## src/rtl/mannix_mem_pkg.sv

```systemverilog
// Shared types for the Mannix memory farm read/write schedulers.
// Client indices, FSM state encoding and a one-hot helper.
package mannix_mem_pkg;

  localparam int N_CLI  = 6;
  localparam int ADDR_W = 19;
  localparam int IDX_W  = 3;

  typedef enum logic [IDX_W-1:0] {
    CLI_POOL     = 3'd0,
    CLI_CNN_WGT  = 3'd1,
    CLI_CNN_PIC  = 3'd2,
    CLI_FCC_BIAS = 3'd3,
    CLI_FCC_WGT  = 3'd4,
    CLI_FCC_PIC  = 3'd5
  } cli_idx_e;

  typedef enum logic [1:0] {
    ST_IDLE,
    ST_GRANT,
    ST_ISSUE,
    ST_DRAIN
  } rd_state_e;

  function automatic logic [N_CLI-1:0] idx_to_oh(input logic [IDX_W-1:0] idx);
    logic [N_CLI-1:0] oh;
    for (int i = 0; i < N_CLI; i++) oh[i] = (idx == IDX_W'(i));
    return oh;
  endfunction

endpackage

```

## src/rtl/mannix_mem_read_arb.sv

```systemverilog
// Combinational client arbiter: fixed-with-favoured or round-robin from rr_ptr.
// Zero latency; no backpressure, the caller decides when to act on the winner.
module mannix_mem_read_arb
  import mannix_mem_pkg::*;
(
  input  logic [N_CLI-1:0] req,
  input  logic [4:0]       client_priority,
  input  logic [IDX_W-1:0] rr_ptr,
  output logic [N_CLI-1:0] win_oh,
  output logic [IDX_W-1:0] win_idx,
  output logic             win_vld
);

  logic [IDX_W-1:0] fav;
  logic [IDX_W-1:0] slot;
  logic             found;

  always_comb begin
    fav     = client_priority[IDX_W-1:0];
    slot    = '0;
    found   = 1'b0;
    win_idx = '0;
    if (client_priority[4]) begin
      for (int k = 0; k < N_CLI; k++) begin
        slot = IDX_W'((int'(rr_ptr) + k) % N_CLI);
        if (!found && req[slot]) begin
          found   = 1'b1;
          win_idx = slot;
        end
      end
    end else if (int'(fav) < N_CLI && req[fav]) begin
      win_idx = fav;
    end else begin
      // favoured index 6/7 or idle favourite: lowest requester wins
      for (int k = N_CLI - 1; k >= 0; k--) begin
        if (req[IDX_W'(k)]) win_idx = IDX_W'(k);
      end
    end
  end

  assign win_vld = |req;
  assign win_oh  = win_vld ? idx_to_oh(win_idx) : '0;

endmodule

```

## src/rtl/mannix_mem_read_sched.sv

```systemverilog
// Read scheduler: arbitrates six clients, issues a row burst, tags returned rows.
// Latency: 1 arb + 1 grant cycle, then 1 row/cycle; demux_busy stalls issue in place.
module mannix_mem_read_sched
  import mannix_mem_pkg::*;
#(
  parameter int LEN_W  = 8,
  parameter int RD_LAT = 1
) (
  input  logic                      clk,
  input  logic                      rst,
  input  logic [N_CLI-1:0]          cli_req,
  input  logic [N_CLI*ADDR_W-1:0]   cli_addr,
  input  logic [N_CLI*LEN_W-1:0]    cli_len,
  output logic [N_CLI-1:0]          cli_gnt,
  output logic [N_CLI-1:0]          cli_valid,
  output logic [N_CLI-1:0]          cli_last,
  input  logic [4:0]                client_priority,
  input  logic                      demux_busy,
  output logic                      sram_rd_en,
  output logic [ADDR_W-1:0]         sram_rd_addr,
  output logic                      sched_busy
);

  rd_state_e        state, nxt_state;
  logic [IDX_W-1:0] rr_ptr;
  logic [N_CLI-1:0] owner_oh;
  logic [ADDR_W-1:0] base;
  logic [LEN_W-1:0] len, cnt;
  logic [RD_LAT-1:0] vld_sr, last_sr;

  logic [N_CLI-1:0]  win_oh;
  logic [IDX_W-1:0]  win_idx;
  logic              win_vld;
  logic [ADDR_W-1:0] sel_addr;
  logic [LEN_W-1:0]  sel_len;
  logic              arb_go, issue, last_issue;

  mannix_mem_read_arb u_arb (
    .req             (cli_req),
    .client_priority (client_priority),
    .rr_ptr          (rr_ptr),
    .win_oh          (win_oh),
    .win_idx         (win_idx),
    .win_vld         (win_vld)
  );

  always_comb begin
    sel_addr = '0;
    sel_len  = '0;
    for (int i = 0; i < N_CLI; i++) begin
      if (win_idx == IDX_W'(i)) begin
        sel_addr = cli_addr[i*ADDR_W +: ADDR_W];
        sel_len  = cli_len[i*LEN_W +: LEN_W];
      end
    end
  end

  assign arb_go     = (state == ST_IDLE) && win_vld && !demux_busy;
  assign issue      = (state == ST_ISSUE) && !demux_busy;
  assign last_issue = issue && (cnt == len - LEN_W'(1));

  always_ff @(posedge clk or posedge rst) begin
    if (rst) state <= ST_IDLE;
    else     state <= nxt_state;
  end

  always_comb begin
    nxt_state = state;
    case (state)
      ST_IDLE:  if (arb_go) nxt_state = ST_GRANT;
      ST_GRANT: nxt_state = (len == '0) ? ST_IDLE : ST_ISSUE;
      ST_ISSUE: if (last_issue) nxt_state = ST_DRAIN;
      // the final row's last flag arrives after every earlier valid
      ST_DRAIN: if (last_sr[RD_LAT-1]) nxt_state = ST_IDLE;
      default:  nxt_state = ST_IDLE;
    endcase
  end

  always_ff @(posedge clk or posedge rst) begin
    if (rst) begin
      rr_ptr   <= '0;
      owner_oh <= '0;
      base     <= '0;
      len      <= '0;
      cnt      <= '0;
    end else if (arb_go) begin
      owner_oh <= win_oh;
      base     <= sel_addr;
      len      <= sel_len;
      cnt      <= '0;
      if (client_priority[4])
        rr_ptr <= (win_idx == IDX_W'(N_CLI - 1)) ? '0 : win_idx + IDX_W'(1);
    end else if (issue) begin
      cnt <= cnt + LEN_W'(1);
    end
  end

  always_ff @(posedge clk or posedge rst) begin
    if (rst) begin
      vld_sr  <= '0;
      last_sr <= '0;
    end else begin
      vld_sr[0]  <= issue;
      last_sr[0] <= last_issue;
      for (int i = 1; i < RD_LAT; i++) begin
        vld_sr[i]  <= vld_sr[i-1];
        last_sr[i] <= last_sr[i-1];
      end
    end
  end

  always_comb begin
    cli_gnt      = (state == ST_GRANT) ? owner_oh : '0;
    cli_valid    = vld_sr[RD_LAT-1] ? owner_oh : '0;
    cli_last     = last_sr[RD_LAT-1] ? owner_oh : '0;
    sram_rd_en   = issue;
    sram_rd_addr = issue ? base + ADDR_W'(cnt) : '0;
    sched_busy   = (state != ST_IDLE);
  end

endmodule

```

## config.mk

```make
export PLATFORM = ihp-sg13g2
export DESIGN_NAME = mannix_mem_read_sched
export DESIGN_NICKNAME = d
export VERILOG_FILES = /design/src/rtl/mannix_mem_pkg.sv /design/src/rtl/mannix_mem_read_arb.sv /design/src/rtl/mannix_mem_read_sched.sv
export SDC_FILE = /design/constraint.sdc
export NUM_CORES = 1
export LEC_CHECK = 0
export ABC_AREA = 1
export BUFFER_PORTS_ARGS = -buffer_cell sg13g2_buf_2
export CORE_UTILIZATION = 54
export CTS_CLUSTER_SIZE = 6
export DETAILED_ROUTE_END_ITERATION = 7
export PLACE_DENSITY = 0.86
export SLEW_MARGIN = 20
export SYNTH_ARGS = -nofsm -noshare
export SYNTH_HDL_FRONTEND = slang
export SYNTH_HIERARCHICAL = 1
export SYNTH_SLANG_ARGS = --single-unit
export TNS_END_PERCENT = 1
```

## constraint.sdc

```tcl
create_clock -name clk -period 4.8 [get_ports clk]
set_input_delay 0.72 -clock clk [delete_from_list [all_inputs] [get_ports clk]]
set_output_delay 0.72 -clock clk [all_outputs]
set_load 0.03 [all_outputs]
```

==> flow_summary.json, run 1 <==
{
  "r2r-end": "len[4]",
  "path_depth": 21,
  "finalCritPeriodShare": 0.739,
  "switchingPower_uw": 380,
  "die_y_microns": 153,
  "required_ps": 4900,
  "grt.total_usage": 0.137,
  "crit_family": "simple AND/OR/NAND/NOR gates",
  "drv_fanout": 0,
  "worstPathMaxFanout": 8,
  "ioPinCount": 215,
  "wirelength_microns": 24700,
  "setup_viol": 0,
  "rows": 30,
  "drcViolationCount": 0,
  "port_buffers": 213,
  "r2r-start": "rr_ptr[0]",
  "cts_tree": "done",
  "crit_chain": "buf_1 -> buf_1 -> o21ai_1 -> nand2_1 -> nand3_1 -> inv_2 -> nand3_1 -> nor2b_2 -> nand3_1 -> nand3_1 -> nand2_2 -> inv_1 -> nor2b_1 -> nand2_1 -> inv_1 -> buf_1 -> buf_1 -> a22oi_1 -> nand2_1 -> a221oi_1 -> o21ai_1",
  "antenna_left": 0,
  "drt_pass1_iterations": 4,
  "dpl.hpwl_microns": 21100,
  "ys_seq_area_frac": 0.311,
  "path_clk_slew_ps": 50,
  "grt_remaining_overflow": 0,
  "status": "completed",
  "power.density_mw_per_mm2": 122,
  "die_area_sq_mm": 0.0235,
  "grt_max_degree": 9,
  "cts_setup_buffers": 0,
  "grt_use_metal3": 0.187,
  "cts_buffers": 9,
  "avgSynthCellArea_sq_um": 11.9,
  "final_cell_mix": "213 x buf_2, 96 x nand2_1, 91 x inv_1",
  "yosysWarnings": 4,
  "setup.worst_path.end": "len[4]",
  "maxSlewHeadroom": 0.775,
  "areaGrowthSynthToFinish_pct": 28.4,
  "grt_busiest_layer": "Metal2",
  "slew_viol_final": 0,
  "worst_path_max_delay_cell": "inv_1",
  "antenna_cells": 0,
  "rsz0062_at_grt": "no",
  "tightestPinTransition_ps": 564,
  "leakage_uw": 0.283,
  "grt_pass1_wl_microns": 36800,
  "netSwitchingFraction": 0.321,
  "clock_latency_ps": 230,
  "routed_via_density": 6.42,
  "fin_skew_ps": 7.38,
  "synthCells": 634,
  "ys_types": 28,
  "die_w_microns": 153,
  "finalHoldViolCount": 0,
  "cts.hold.buffers_added": 0,
  "p_clk_frac": 0.135,
  "preCtsSetupSlack_ps": 1080,
  "taps": 0,
  "startpoint_type": "register",
  "antenna_found_initial": 0,
  "intPower_uw": 804,
  "critPathMaxStageDelay_ps": 330,
  "muxShareOfSynthArea": 0,
  "rrSetupSlack_ps": 1250,
  "seqPwrFrac": 0.514,
  "via_count": 5606,
  "ir_drop_uv": 2730,
  "placed_cells_incl_taps": 864,
  "tns_ps": 0,
  "start_util": 0.566,
  "ctsRootBufferMaster": "buf_4",
  "h-tree-depth": 3,
  "end_kind": "register",
  "final_common_cell": "buf_2",
  "cap_violations": 0,
  "place_congestion": 0.581,
  "grt_use_metal2": 0.382,
  "ctsResizeCount": 0,
  "synth-compound-area-share": 0.238,
  "synth-xor-area-share": 0.0250,
  "p_total_uw": 1180,
  "synth-simple-area-share": 0.329,
  "drive_gt1_frac": 0.282,
  "final_core_util": 0.727,
  "critPathLaunch": "rr_ptr[0]",
  "synth_nets": 810,
  "worst-path-buf-inv": 7,
  "clk_path_buf_depth": 2,
  "hold_path.class": "register to register",
  "worstPathArrival_ps": 3650,
  "clock_sink_count": 48,
  "syn-cell-area_sq_mm": 0.00755,
  "fin_nets": 1051,
  "layoutNonFillerInstCount": 873,
  "drt_iter0_markers": 468,
  "wire_per_inst_microns": 28.3,
  "grt.metal4_usage": 0.00485,
  "setup.worst_path.class": "register to register",
  "finalWorstSetupSlack_ps": 1250,
  "worstRegToRegCells": 21,
  "synth_comb_area_leader": "simple AND/OR/NAND/NOR gates",
  "first_global_vias": 5220,
  "final.min_clock_period_ps": 3550,
  "synth-seq-cells": 48,
  "core_area_sq_mm": 0.0133,
  "p_comb_frac": 0.351,
  "fmax_mhz": 282
}
## how the worst min path moves through the flow
stage / start / to / slack [ps] / cells past startpoint
4_1_cts: base[13] / base[13] / 310 / 2
3_5_place_dp: base[13] / base[13] / 300 / 2
3_3_place_gp: base[13] / base[13] / 290 / 2
5_1_grt: base[13] / base[13] / 330 / 2
2_1_floorplan: base[7] / base[7] / 280 / 2
6_report: base[13] / base[13] / 320 / 2
## sequential cells by signal, summed over array words and instances, names as in the netlist
| register | flops |
|---|---|
| base | 19 |
| cnt | 8 |
| owner_oh | 6 |
| len | 8 |
| last_sr | 1 |
| rr_ptr | 3 |
| state | 2 |
| vld_sr | 1 |
## worst min-delay path: cells and delay by family, from the launching register on
| family | cells | cell delay (ps) |
|---|---|---|
| flops | 1 | 200 |
| simple gates | 1 | 50 |
| compound gates | 1 | 40 |
## layout make-up
cell class                 instances  area (sq um)
timing repair buffer             255          2240
sequential                        48          2350
fill                             675          3630
multi-input combinational        468          4470
clock buffer                       9           131
inverter                          93           513
## cells by family after synthesis
kind of cell / after synthesis
compound gates: 159
xor+xnor: 13
buf+inv: 118
flops: 48
simple gates: 296
## stage by stage
stage,cell area [sq um],hold slack [ps]
final,9700,319
after global placement,9570,293
after CTS,9700,315
after detailed placement,9570,302
after global routing,9700,328
after floorplan,7550,276
## power groups by stage
| stage | clock network (uW) | registers (uW) | logic (uW) |
|---|---|---|---|
| 2_1_floorplan | 0 | 601 | 260 |
| 3_3_place_gp | 0 | 613 | 389 |
| 3_5_place_dp | 0 | 615 | 409 |
| 4_1_cts | 158 | 608 | 410 |
| 5_1_grt | 172 | 613 | 451 |
| 6_report | 160 | 609 | 416 |
## Yosys cell counts, drive strengths merged
| cell | count | area [sq um] |
|---|---|---|
| a21o | 18 | 229 |
| a21oi | 30 | 272 |
| a221oi | 39 | 566 |
| a22oi | 42 | 456 |
| and2 | 5 | 45.4 |
| and3 | 5 | 63.5 |
| buf | 25 | 220 |
| dfrbpq | 48 | 2350 |
| inv | 93 | 513 |
| nand2 | 107 | 816 |
| nand2b | 3 | 27.2 |
| nand3 | 30 | 272 |
| nand3b | 1 | 12.7 |
| nand4 | 5 | 54.4 |
| nor2 | 71 | 533 |
| nor2b | 37 | 354 |
| nor3 | 30 | 272 |
| nor4 | 2 | 32.7 |
| o21ai | 30 | 272 |
| xnor2 | 12 | 174 |
| xor2 | 1 | 14.5 |
## routing by layer
layer | wire, microns | share of wire | vias to the layer above
Metal2 | 13100 | 0.53 | 2574
Metal1 | - | - | 2675
Metal5 | 37 | 0.0015 | -
Metal3 | 9290 | 0.38 | 355
Metal4 | 2200 | 0.089 | 2
Note: power is estimated with default switching activity, not from simulation.
==> inputs of run 2 (changes only) <==
CORE_UTILIZATION = 50   (was 54)
PLACE_DENSITY = 0.8   (was 0.86)
clock period = 3.4 ns   (was 4.8 ns; I/O delays follow)
==> flow_summary.json, run 2 (synthesis gave the netlist of run 1 again) <==
{
  "final_cell_mix": "216 x buf_2, 96 x nand2_1, 91 x inv_1",
  "fmax_mhz": 336,
  "final.min_clock_period_ps": 2970,
  "p_comb_frac": 0.350,
  "r2r-start": "rr_ptr[0]",
  "areaGrowthSynthToFinish_pct": 28.4,
  "drt_iter0_markers": 407,
  "regMostFlops": "base",
  "first_global_vias": 5181,
  "finalCritPeriodShare": 0.875,
  "place_congestion": 0.576,
  "rrSetupSlack_ps": 430,
  "setup.worst_path.end": "base[17]",
  "antenna_cells": 0,
  "largest_reg_flops": 19,
  "status": "completed",
  "die_y_microns": 158,
  "final_common_cell": "buf_2",
  "startpoint_type": "register",
  "grt.total_usage": 0.124,
  "clock_sink_count": 48,
  "wl_metal2_microns": 12600,
  "grt_max_degree": 9,
  "fin_skew_ps": 5.44,
  "cts.hold.buffers_added": 0,
  "switchingPower_uw": 530,
  "reg_top3": "base (19), cnt (8), len (8)",
  "drv_fanout": 0,
  "antenna_left": 0,
  "wl_metal3_microns": 9460,
  "wirelength_microns": 24000,
  "die_area_sq_mm": 0.0249,
  "setup_viol": 0,
  "grt_pass1_wl_microns": 34900,
  "cts_tree": "done",
  "routed_via_density": 6.24,
  "worstPathArrival_ps": 3070,
  "die_w_microns": 158,
  "cts_buffers": 9,
  "finalHoldViolCount": 0,
  "leakage_uw": 0.369,
  "end_kind": "register",
  "cap_violations": 0,
  "ir_drop_uv": 5900,
  "clk_path_buf_depth": 2,
  "antenna_found_initial": 0,
  "setup.worst_path.class": "register to register",
  "tns_ps": 0,
  "ioPinCount": 215,
  "wl_metal4_microns": 1970,
  "worstPathMaxFanout": 8,
  "seqPwrFrac": 0.518,
  "rows": 32,
  "slew_viol_final": 0,
  "wire_per_inst_microns": 27.5,
  "grt_remaining_overflow": 0,
  "cts_setup_buffers": 0,
  "final_core_util": 0.655,
  "hold_path.class": "register to register",
  "via_count": 5438,
  "critPathLaunch": "rr_ptr[0]",
  "drt_pass1_iterations": 4,
  "netSwitchingFraction": 0.318,
  "r2r-end": "base[17]",
  "start_util": 0.510,
  "ctsResizeCount": 0,
  "intPower_uw": 1140,
  "dpl.hpwl_microns": 20600,
  "worstRegToRegCells": 19,
  "core_area_sq_mm": 0.0148,
  "fin_nets": 1050,
  "required_ps": 3500,
  "drive_gt1_frac": 0.286,
  "p_clk_frac": 0.132,
  "rsz0062_at_grt": "no",
  "power.density_mw_per_mm2": 172,
  "maxSlewHeadroom": 0.893,
  "fin_hold_ws_ps": 307,
  "port_buffers": 213,
  "h-tree-depth": 3,
  "tightestPinTransition_ps": 268,
  "drcViolationCount": 0,
  "ctsRootBufferMaster": "buf_4",
  "clock_latency_ps": 230,
  "path_clk_slew_ps": 50,
  "taps": 0
}
## run 2: cell count changes in the layout (fill, tap and decap cells not counted), sizes merged
cell and delta:
buf -1
## run 2: area by class of cell
class                           instances  area, sq um
Inverter                               93          513
Fill cell                             817         5110
Sequential cell                        48         2350
Clock buffer                            9          131
Multi-Input combinational cell        468         4470
Timing Repair Buffer                  254         2240
## run 2: power groups by stage
| stage | clock [uW] | combinational (uW) | sequential [uW] |
|---|---|---|---|
| finish | 220 | 583 | 862 |
| global route | 242 | 637 | 868 |
| floorplan | 0 | 366 | 849 |
| global placement | 0 | 557 | 869 |
| CTS | 222 | 577 | 862 |
| detailed placement | 0 | 576 | 871 |
## run 2: worst min path at each step
| stage | depth (start not counted) | slack (ps) | to | startpoint |
|---|---|---|---|---|
| 2_1_floorplan | 2 | 280 | base[7] | base[7] |
| 3_3_place_gp | 2 | 290 | base[13] | base[13] |
| 3_5_place_dp | 2 | 290 | base[7] | base[7] |
| 4_1_cts | 2 | 310 | base[7] | base[7] |
| 5_1_grt | 2 | 320 | base[12] | base[12] |
| 6_report | 2 | 310 | base[7] | base[7] |
## run 2: per-stage QoR
step | worst slack, ps | total power [uW] | cell area, sq um | instances
2_1_floorplan | 958 | 1220 | 7550 | 634
3_3_place_gp | 587 | 1430 | 9570 | 863
3_5_place_dp | 455 | 1450 | 9570 | 863
4_1_cts | 493 | 1660 | 9700 | 872
5_1_grt | 107 | 1750 | 9700 | 872
6_report | 425 | 1670 | 9700 | 872
## run 2: layer usage
layer / vias to the layer above / GRT usage / part of all wire
Metal1: 2686 / - / -
Metal2: 2467 / 0.323 / 0.52
Metal3: 285 / 0.178 / 0.39
Metal4: 0 / 0.0103 / 0.082
Metal5: - / 0 / 0
## run 2: worst max-delay path, stage by stage, from the launching register on
cell and delay (ps):
dfrbpq_1 240, buf_1 180, buf_1 180, o21ai_1 170, nand2_1 60, nand3_1 180
inv_2 80, nand3_1 190, nor2b_2 150, nand3_1 100, nand3_1 70, nand2_1 100
inv_1 150, inv_1 70, nand2_1 70, inv_1 130, buf_2 140, buf_1 200
a221oi_1 260, a22oi_1 110
==> inputs of run 3 (changes only) <==
MAX_ROUTING_LAYER = Metal4   (was not set)
==> flow_summary.json, run 3 (synthesis gave the netlist of run 1 again) <==
{
  "antenna_found_initial": 0,
  "die_area_sq_mm": 0.0249,
  "intPower_uw": 1140,
  "areaGrowthSynthToFinish_pct": 28.4,
  "cts_setup_buffers": 0,
  "fmax_mhz": 338,
  "finalCritPeriodShare": 0.871,
  "holdPathStages": 2,
  "start_util": 0.510,
  "dpl.hpwl_microns": 20600,
  "power.density_mw_per_mm2": 172,
  "tightestPinTransition_ps": 271,
  "grt_use_metal3": 0.177,
  "drcViolationCount": 0,
  "drive_gt1_frac": 0.286,
  "slew_viol_final": 0,
  "grt.total_usage": 0.171,
  "port_buffers": 213,
  "worst_path_max_delay_cell": "a221oi_1",
  "core_area_sq_mm": 0.0148,
  "critPathMaxStageDelay_ps": 250,
  "maxSlewHeadroom": 0.892,
  "wire_per_inst_microns": 27.5,
  "worstPathMaxFanout": 8,
  "grt_use_metal2": 0.324,
  "setup_viol": 0,
  "wl_metal3_microns": 9480,
  "end_kind": "register",
  "hold_path.class": "register to register",
  "final.min_clock_period_ps": 2960,
  "taps": 0,
  "required_ps": 3500,
  "fin_skew_ps": 6.19,
  "drt_iter0_markers": 410,
  "die_y_microns": 158,
  "place_congestion": 0.722,
  "grt_remaining_overflow": 0,
  "worstRegToRegCells": 19,
  "wl_metal2_microns": 12700,
  "cts.hold.buffers_added": 0,
  "wirelength_microns": 24000,
  "wl_metal4_microns": 1870,
  "ir_drop_uv": 5900,
  "final_cell_mix": "216 x buf_2, 96 x nand2_1, 91 x inv_1",
  "r2r-start": "rr_ptr[0]",
  "grt_pass1_wl_microns": 34900,
  "fin_hold_ws_ps": 312,
  "rsz0062_at_grt": "no",
  "switchingPower_uw": 531,
  "cts_buffers": 9,
  "startpoint_type": "register",
  "path_clk_slew_ps": 50,
  "status": "completed",
  "layoutNonFillerInstCount": 872,
  "clk_path_buf_depth": 2,
  "finalHoldViolCount": 0,
  "leakage_uw": 0.369,
  "critPathLaunch": "rr_ptr[0]",
  "clock_latency_ps": 230,
  "tns_ps": 0,
  "netSwitchingFraction": 0.319,
  "p_comb_frac": 0.350,
  "regMostFlops": "base",
  "cap_violations": 0,
  "via_count": 5410,
  "routed_via_density": 6.20,
  "drt_pass1_iterations": 4,
  "final_common_cell": "buf_2",
  "drv_fanout": 0,
  "die_w_microns": 158,
  "first_global_vias": 5240,
  "rrSetupSlack_ps": 440,
  "placed_cells_incl_taps": 863,
  "antenna_left": 0,
  "h-tree-depth": 3,
  "largest_reg_flops": 19,
  "worstPathArrival_ps": 3060,
  "ctsResizeCount": 0,
  "setup.worst_path.end": "base[17]",
  "ctsRootBufferMaster": "buf_4",
  "fin_nets": 1050,
  "r2r-end": "base[17]",
  "cts_tree": "done",
  "grt_max_degree": 9,
  "seqPwrFrac": 0.517,
  "antenna_cells": 0,
  "grt.metal4_usage": 0.0103,
  "reg_top3": "base (19), cnt (8), len (8)",
  "ioPinCount": 215,
  "clock_sink_count": 48,
  "p_clk_frac": 0.133,
  "crit_chain": "buf_1 -> buf_1 -> o21ai_1 -> nand2_1 -> nand3_1 -> inv_2 -> nand3_1 -> nor2b_2 -> nand3_1 -> nand3_1 -> nand2_1 -> inv_1 -> inv_1 -> nand2_1 -> inv_1 -> buf_2 -> buf_1 -> a221oi_1 -> a22oi_1",
  "cp_common_cell": "nand3_1",
  "setup.worst_path.class": "register to register",
  "grt_busiest_layer": "Metal2",
  "holdCritStartpoint": "base[12]",
  "rows": 32
}
[run 3: cell counts in the layout (fill, tap and decap cells not counted)]
Identical to the previous run, type by type.
[run 3: area by class of cell]
class,count,area [sq um]
multi-input combinational,468,4470
fill,817,5110
clock buffer,9,131
inverter,93,513
timing repair buffer,254,2240
sequential,48,2350
[run 3: worst min path at each step]
stage,endpoint,slack (ps)
after global placement,base[13],290
after CTS,base[7],310
after floorplan,base[7],280
final,base[12],310
after global routing,base[12],320
after detailed placement,base[7],290
[run 3: stage by stage]
step,utilization,setup WS (ps),total power (uW),cell area [sq um]
final,0.655,438,1670,9700
after global routing,0.655,107,1750,9700
after CTS,0.655,493,1660,9700
after detailed placement,0.646,455,1450,9570
after global placement,0.646,587,1430,9570
after floorplan,-,958,1220,7550
[run 3: layer usage]
metal	vias up	part of all wire
Metal5	-	0
Metal4	0	0.078
Metal2	2444	0.53
Metal1	2687	-
Metal3	279	0.39
[run 3: worst max-delay path, delay by kind of cell (launching register included)]
family / cells / cell delay [ps]
flip-flops: 1 / 230
AND/OR/NAND/NOR: 8 / 920
buffers and inverters: 8 / 1140
AO/OA/AOI/OAI: 3 / 520
[run 3: power groups by stage]
stage	logic (uW)	registers [uW]	clock network, uW
2_1_floorplan	366	849	0
3_3_place_gp	557	869	0
3_5_place_dp	576	871	0
4_1_cts	577	862	222
5_1_grt	637	868	241
6_report	584	862	221
